### config.mk
export PLATFORM = ihp-sg13g2
export DESIGN_NAME = karatsuba_mul_arbiter
export DESIGN_NICKNAME = d
export VERILOG_FILES = /design/src/rtl/karatsuba_mul_arbiter.sv
export SDC_FILE = /design/constraint.sdc
export NUM_CORES = 1
export LEC_CHECK = 0
export ABC_AREA = 1
export BUFFER_PORTS_ARGS = -buffer_cell sg13g2_buf_4
export CAP_MARGIN = 25
export CORE_AREA = 20 20 596 599
export DETAILED_ROUTE_END_ITERATION = 16
export DIE_AREA = 0 0 616 619
export PLACE_DENSITY_LB_ADDON = 0.12
export SETUP_SLACK_MARGIN = 0.1
export SLEW_MARGIN = 20
export SYNTH_ARGS = -nofsm -noshare
export SYNTH_HDL_FRONTEND = slang
export SYNTH_SLANG_ARGS = --single-unit
### constraint.sdc
create_clock -name clk -period 1.95 [get_ports clk]
set_input_delay 0.0975 -clock clk [delete_from_list [all_inputs] [get_ports clk]]
set_output_delay 0.0975 -clock clk [all_outputs]
set_load 0.02 [all_outputs]
### src/rtl/karatsuba_mul_arbiter.sv
// Round-robin arbiter sharing one enable/done multiplier between NREQ requesters.
// One operation is in flight at a time; a watchdog aborts operations whose done never arrives.
module karatsuba_mul_arbiter #(
    parameter int WIDTH   = 128,
    parameter int NREQ    = 4,
    parameter int TIMEOUT = 64
) (
    input  logic                      clk,
    input  logic                      reset,
    input  logic [NREQ-1:0]           req_valid,
    output logic [NREQ-1:0]           req_ready,
    input  logic [NREQ*WIDTH-1:0]     req_a,
    input  logic [NREQ*WIDTH-1:0]     req_b,
    output logic                      rsp_valid,
    input  logic                      rsp_ready,
    output logic [$clog2(NREQ)-1:0]   rsp_id,
    output logic [2*WIDTH-1:0]        rsp_ab,
    output logic                      rsp_err,
    output logic [WIDTH-1:0]          mul_a,
    output logic [WIDTH-1:0]          mul_b,
    output logic                      mul_enable,
    input  logic [2*WIDTH-1:0]        mul_ab,
    input  logic                      mul_done,
    output logic                      busy,
    output logic                      timeout_err
);

    localparam int IDW = $clog2(NREQ);
    localparam int CW  = $clog2(TIMEOUT + 1);

    typedef enum logic [1:0] {
        ST_IDLE = 2'd0,
        ST_RUN  = 2'd1,
        ST_RESP = 2'd2
    } state_t;

    state_t           state_r;
    state_t           state_s;
    logic [IDW-1:0]   rr_r;
    logic [IDW-1:0]   rr_next_s;
    logic [CW-1:0]    cnt_r;
    logic [IDW-1:0]   grant_s;
    logic             grant_vld_s;
    logic             accept_s;
    logic             fin_done_s;
    logic             fin_tmo_s;
    logic [WIDTH-1:0] lane_a_s [NREQ];
    logic [WIDTH-1:0] lane_b_s [NREQ];

    // Unpack the flat operand buses into per-requester lanes.
    always_comb begin
        for (int i = 0; i < NREQ; i++) begin
            lane_a_s[i] = req_a[i*WIDTH +: WIDTH];
            lane_b_s[i] = req_b[i*WIDTH +: WIDTH];
        end
    end

    // Round-robin search from rr_r upward; walking k downward lets the nearest valid requester win.
    always_comb begin
        logic [IDW:0] sum_v;
        grant_s     = '0;
        grant_vld_s = 1'b0;
        for (int k = NREQ - 1; k >= 0; k--) begin
            sum_v = {1'b0, rr_r} + (IDW+1)'(k);
            sum_v = (sum_v >= (IDW+1)'(NREQ)) ? (sum_v - (IDW+1)'(NREQ)) : sum_v;
            grant_s     = req_valid[sum_v[IDW-1:0]] ? sum_v[IDW-1:0] : grant_s;
            grant_vld_s = grant_vld_s | req_valid[sum_v[IDW-1:0]];
        end
    end

    assign accept_s   = (state_r == ST_IDLE) && grant_vld_s;
    assign fin_done_s = (state_r == ST_RUN) && mul_done;
    assign fin_tmo_s  = (state_r == ST_RUN) && !mul_done && (cnt_r == CW'(TIMEOUT));

    // Pointer for the next search: one past the granted requester, with wrap.
    always_comb begin
        if (grant_s == IDW'(NREQ - 1)) begin
            rr_next_s = '0;
        end else begin
            rr_next_s = grant_s + IDW'(1);
        end
    end

    // Accept is offered only in IDLE, one-hot at the granted requester.
    always_comb begin
        req_ready = '0;
        if (accept_s) begin
            req_ready[grant_s] = 1'b1;
        end else begin
            req_ready = '0;
        end
    end

    // Next-state logic; a done on the timeout edge takes priority over the abort.
    always_comb begin
        state_s = state_r;
        case (state_r)
            ST_IDLE: begin
                if (accept_s) state_s = ST_RUN;
                else          state_s = ST_IDLE;
            end
            ST_RUN: begin
                if (fin_done_s || fin_tmo_s) state_s = ST_RESP;
                else                         state_s = ST_RUN;
            end
            ST_RESP: begin
                if (rsp_ready) state_s = ST_IDLE;
                else           state_s = ST_RESP;
            end
            default: state_s = ST_IDLE;
        endcase
    end

    // State, datapath and flag registers; status outputs are registered from the next state.
    always_ff @(posedge clk) begin
        if (!reset) begin
            state_r     <= ST_IDLE;
            rr_r        <= '0;
            cnt_r       <= '0;
            mul_a       <= '0;
            mul_b       <= '0;
            mul_enable  <= 1'b0;
            rsp_valid   <= 1'b0;
            rsp_id      <= '0;
            rsp_ab      <= '0;
            rsp_err     <= 1'b0;
            busy        <= 1'b0;
            timeout_err <= 1'b0;
        end else begin
            state_r    <= state_s;
            mul_enable <= (state_s == ST_RUN);
            rsp_valid  <= (state_s == ST_RESP);
            busy       <= (state_s != ST_IDLE);
            if (accept_s) begin
                mul_a  <= lane_a_s[grant_s];
                mul_b  <= lane_b_s[grant_s];
                rsp_id <= grant_s;
                rr_r   <= rr_next_s;
            end
            // cnt_r holds the number of completed RUN cycles, so abort fires after TIMEOUT+1 enable cycles.
            if ((state_r == ST_RUN) && (state_s == ST_RUN)) begin
                cnt_r <= cnt_r + CW'(1);
            end else if (state_s == ST_IDLE) begin
                cnt_r <= '0;
            end
            if (fin_done_s) begin
                rsp_ab  <= mul_ab;
                rsp_err <= 1'b0;
            end else if (fin_tmo_s) begin
                rsp_ab      <= '0;
                rsp_err     <= 1'b1;
                timeout_err <= 1'b1;
            end
        end
    end

endmodule

# After elaboration in Yosys (flattened, before gate mapping)
# Cells that the tools add are included.
# W data, S select, Z words.
[totals]
register_bits = 530
latchBits = 0
ramBits = 0
mem_bits_ro = 0
in_bits = 1288
out_inout_bits = 523
wordCells = 93
mem_count = 0
[op_classes]
addsub = 9
n_mul = 0
div_mod_pow = 0
magnitude_cmp = 11
eq_ne = 6
n_shift = 0
mux = 34
bitwise = 6
n_reduce_logical = 15
[ops]
columns = ["cell", "count"]
rows = [
  ["$bmux W128 S2", 2],
  ["$mux W128", 4],
  ["$mux W256", 2],
  ["$mux W2", 11],
  ["$lt A2 B3 Y1 const B", 5],
  ["$mux W7", 2],
  ["$ge A3 B3 Y1 const B", 4],
  ["$bmux W1 S2", 4],
  ["$sub A2 B1 Y2 const B", 4],
  ["$add A7 B1 Y7 const B", 1],
  ["$eq A7 B7 Y1 const B", 1],
  ["$add A2 B2 Y3 const B", 2],
  ["$eq A2 B2 Y1 const B", 3],
  ["$logic_and A1 B1 Y1", 6],
  ["$mux W1", 6],
  ["$pmux W2 S3", 1],
  ["$reduce_bool A2 Y1", 3],
  ["$eq A2 B1 Y1 const B", 2],
  ["$logic_not A2 Y1", 2],
  ["$mux W4", 1],
  ["$add A2 B1 Y3 const B", 1],
  ["$ge A2 B3 Y1 const B", 1],
  ["$not A2 Y3", 1],
  ["$or A1 B1 Y1", 3],
  ["8 further kinds", 9],
]

# Depth between registers and ports, before layout
[depth]
word_depth = 14
ltp_mapped = 20
ltp_nobuf = 14

# Worst setup path after synthesis
# OpenSTA, ideal clock, no wires.
[synth_path]
kind = "register -> register"
start = "register rr_r[0]"
end = "register mul_b[12]"
setup_ns = 0.119
arrival_time_ns = 1.372
required_ns = 1.831
slack_ns = 0.460
path_stages_with_launch = 17
n_path_buf = 6
period_less_slack_ns = 1.490
cell_sequence = "dfrbpq_1 > buf_16 > xor2_1 > nand2_2 > nand2_2 > nand2_2 > nand3_1 > buf_8 > nand2_2 > buf_8 > nor2_2 > buf_8 > buf_16 > buf_16 > a21oi_2 > nor2b_2 > nor2_2"
[synth_between]
elab_chain_cells = 13
elab_cells_between_ends = 35
[synth_rtl]
columns = ["element", "line", "source"]
rows = [
  ["start: declaration", "39", "logic [IDW-1:0] rr_r;"],
  ["start signal: assignment", "138", "rr_r <= rr_next_s;"],
  ["$add A2 B2 Y3", "64", "sum_v = {1'b0, rr_r} + (IDW+1)'(k);"],
  ["$ge A3 B3 Y1 / $sub A2 B1 Y2 (equally long branches)", "65", "sum_v = (sum_v >= (IDW+1)'(NREQ)) ? (sum_v - (IDW+1)'(NREQ)) : sum_v;"],
  ["$mux W2", "65", ""],
  ["$bmux W1 S2", "66, 67", ""],
  ["$mux W1 (not written as such)", "66, 67", ""],
  ["$mux W2 (4 in a row)", "66", "grant_s = req_valid[sum_v[IDW-1:0]] ? sum_v[IDW-1:0] : grant_s;"],
  ["$not A2 Y3 (not written as such)", "136", "mul_b <= lane_b_s[grant_s];"],
  ["$bmux W128 S2", "136", ""],
  ["$mux W128 (not written as such) (2 in a row)", "136", ""],
  ["end signal: assignment", "136", ""],
  ["end: declaration", "20", "output logic [WIDTH-1:0] mul_b,"],
]
# Several ways; a longest one is shown, not always the timed one. The select of a mux whose other input is x is not followed.
# A chain may end at the register's enable or synchronous reset.

# Final worst setup path
[layout_path]
start = "register rr_r[0]"
end = "register mul_b[116]"
# Same word-level chain as after synthesis.

==> impl_summary.md <==
Final layout
Cells with a size suffix above 1 make up 40.2% of the layout. The final standard cell area without fillers is 0.123 mm². The multi-input combinational cells in the finished layout cover a total of 0.0286 mm².

The count of filler cells inserted in the layout is 21,000. The area overhead of the layout relative to synthesis is 101%. The net total in the final layout is 9,454. The area occupied by registers is 0.0259 mm². Excluding fillers, the count of instances in the completed layout stands at 8,193.

Power and ir drop
For this design the static power due to leakage is about 14,000 nW. The worst-case IR drop observed on VDD is 15,200 µV. The total power consumption of the routed design is 70.9 mW.

In this run the power density over the cells is about 570 mW/mm².

Global routing
The wire length of the first global-routing pass is 462 mm. The initial antenna violation count is 45. Across every metal layer, demand over resource in global routing totals 11.5%. The largest net degree at the start of global routing is 17. The number of global-route vias before repair is 46,400. After global routing the overflow that remains totals 0.

Clock tree
The maximum clock insertion buffer count is 3. The total CTS buffers is 84. The TritonCTS clock tree is done.

The H-tree level count is 4. The total clock sinks is between 500 and 600. The master cell of the clock root buffer is buf_16. The clock-pin slew reported for the worst setup and hold paths after clock tree synthesis is 0.03 ns. The clock reaches the later pin of the worst-skew pair after 0.40 ns.

Job
The total of max-cap violations is 0.

Timing
The normalized max-slew margin is 85.5%. The largest clock skew in the final design is 0.0652 ns. The post-route worst setup slack is -0.0341 ns. The number of hold violations in the final report was 0. The number of max-fanout violations in the final report is 1. At the pin with the least slew margin, the transition time is 0.364 ns. The part of the cycle the worst path needs is 102%. The worst path in the final design needs a cycle of 1.98 ns, including I/O delays and setup.

The final-layout setup total negative slack is -0.0649 ns. Setup repair after global routing could not meet its margin everywhere. Setup violations remaining at the end of the flow were counted as 2.

The max-slew violation count is 0. The maximum operating frequency is between 500 and 600 MHz.

Place
Routability-driven placement finished with a final weighted congestion of around 0.7. Summing all placed instances gives a cell area of 0.0937 mm². The number of buffers added on ports is 1,810.

After detailed placement, the design holds a cell count of 6,677. Detailed placement ended at an HPWL of between 300 and 400 mm.

Synth
The post-synthesis area per instance is 15.4 µm². Among all flip-flop cells after synthesis, the most frequent one is dfrbpq_1. Among all cell types in the netlist, the one instantiated most often is nand3_1. The unique cell type count in the Yosys netlist is 31. For this run, the number of Yosys warnings is 1. The sequential area share after synthesis is a little over two fifths. By area the synthesized netlist is led by dfrbpq_1 (42%), nand3_1 (8.6%), nor3_2 (4.9%). The post-synthesis register bit count is 528. The cell count after synthesis came out at 3,976. The combined area of all synthesized cells is roughly 0.061 mm². In this run the biggest area consumer among cell types represents 42.2% of the synthesized area. In the synthesized netlist, the cells that appear most often are nand3_1 (579), dfrbpq_1 (528), nand2_1 (342). The cell type with the largest total area after synthesis is dfrbpq_1.

Critical path
The arrival time at the worst endpoint is 2.22 ns. For flop-to-flop paths, the worst setup slack is -0.03 ns. In this run the critical register-to-register path is captured at mul_b[116]. The startpoint of the worst register-to-register path is rr_r[0]. In this run the worst setup path begins at rr_r[0]. The endpoint required time on the critical path is 2.19 ns. The critical path startpoint category is a flip-flop. The category of the critical setup timing path is flip-flop to flip-flop. The endpoint class of the critical path is a flip-flop.

For the worst flop-to-flop path, the logic depth is 20. The maximum fanout along the worst path is 4. The capturing instance or port of the critical path is mul_b[116].

Status
The run finished, with violations left. The checks that failed: fanout limit, setup timing.

Min path
The worst hold path belongs to the class input pin to flip-flop.

Drt
The mean number of vias per cell is 5.42. The detailed router's first-iteration violation count is 2,644. After detailed routing, the number of remaining DRC violations is 0. For this run, the detailed router's first-pass iteration total came to 7. The detailed router placed 44,400 vias in this run. The detail route stage leaves a number of antenna-violating nets equal to 0.

After detailed routing, the average wire length per cell comes to about 44 µm. Summed over all layers, the routed wires come to ~360 mm.

Die
The core region area is around 0.33 mm². The tap cell instance count is 0. The floorplan die area is 0.381 mm².

Once the floorplan was initialized, standard cells occupied a little under a fifth of the core. In this run the vertical extent of the chip is just over 600 µm. The number of placement rows is around 150.

The top-level I/O count is 1,811. The die is 616 µm wide.
[worst min path at each step]
| stage | slack, ns | end | from | cells after the start |
|---|---|---|---|---|
| 2_1_floorplan | 0.18 | rsp_err | mul_done | 1 |
| 3_3_place_gp | 0.29 | timeout_err | timeout_err | 2 |
| 3_5_place_dp | 0.29 | timeout_err | timeout_err | 2 |
| 4_1_cts | 0.0003 | mul_a[87] | req_a[471] | 6 |
| 5_1_grt | -0.007 | rsp_ab[171] | mul_ab[171] | 4 |
| 6_report | 0.13 | mul_a[1] | req_a[257] | 5 |
[logic make-up (layout without fill, tap and decap cells)]
kind of cell / after synthesis / after routing / synth area share, %
buffers and inverters: 593 / 4269 / 11.7
AOI/OAI and AO/OA: 598 / 598 / 10.0
and+or+nand+nor: 2252 / 2252 / 36.0
xor gates and xnor gates: 4 / 4 / 0.0948
DFF: 528 / 528 / 42.2
other: 1 / 542 / 0.0118
[per-layer routing]
| layer | wire [µm] | up-vias | track usage (%) |
|---|---|---|---|
| Metal1 | - | 21700 | - |
| Metal2 | 179000 | 21300 | 26.7 |
| Metal3 | 166000 | 1318 | 19.6 |
| Metal4 | 11800 | 100 | 0.292 |
| Metal5 | 1240 | - | 0.0440 |
[final cells by class]
class	instances	share of cell area (%)
repair buffers	3951	48.1
multi-input cells	2854	23.2
flip-flops and latches	528	21.0
clock buffers	98	3.60
tie cells	528	3.11
inverters	219	1.01
diodes	14	0.0618
clock inverters	1	0.00588
[through the flow]
step,util [%],hold slack (ns),worst slack [ns]
4_1_cts,35.9,0.000343,0.00956
2_1_floorplan,-,0.184,0.460
3_3_place_gp,28.3,0.292,-0.207
3_5_place_dp,28.3,0.293,-0.213
5_1_grt,37.3,-0.00706,-0.113
6_report,37.3,0.133,-0.0341
[state kept, by name, summed over array words and instances, names as in the netlist]
register,cells
state_r,1
cnt_r,7
rr_r,2
rsp_valid,1
mul_a,128
rsp_err,1
busy,1
rsp_id,2
rsp_ab,256
timeout_err,1
mul_b,128
[report_power, final]
group / switching (mW) / internal [mW]
registers: 1.13 / 18.4
clock network: 4.02 / 7.30
logic: 20.3 / 19.7
[critical path, cell delays in order (launching register included)]
cell and delay, ns:
dfrbpq_2 0.19, buf_2 0.08, xor2_1 0.12, buf_1 0.10, nand2_2 0.05, nand2_2 0.03
nand2_2 0.05, nand3_1 0.08, nand2_2 0.11, buf_8 0.11, buf_8 0.08, buf_16 0.07
buf_16 0.08, buf_16 0.08, buf_16 0.08, buf_16 0.07, nand3_1 0.03, nand3_1 0.24
buf_4 0.15, nor2b_2 0.06, nor2_2 0.03
[cell usage in the layout, fill, tap and decap left out, types with 51 or more instances in the layout]
cell type	instances
nor2b_2	171
nand4_1	51
o21ai_1	209
buf_16	161
buf_1	398
dlygate4sd3_1	1292
dfrbpq_1	526
nor3_2	189
buf_8	151
a21oi_1	75
a22oi_1	261
nor3_1	98
nand3_1	579
buf_2	154
nor2_1	323
a21oi_2	52
inv_1	212
nand2_2	284
buf_4	1893
nand2_1	288
tiehi	528
nor2_2	220
[timing repair]
item,CTS,global route
setup buffers,72,39
pin swaps,42,108
hold endpoints to repair,511,128
hold buffers,1158,134
setup endpoints to repair,185,155
gates resized for setup,122,248
Power figures use the tool's default switching activity.
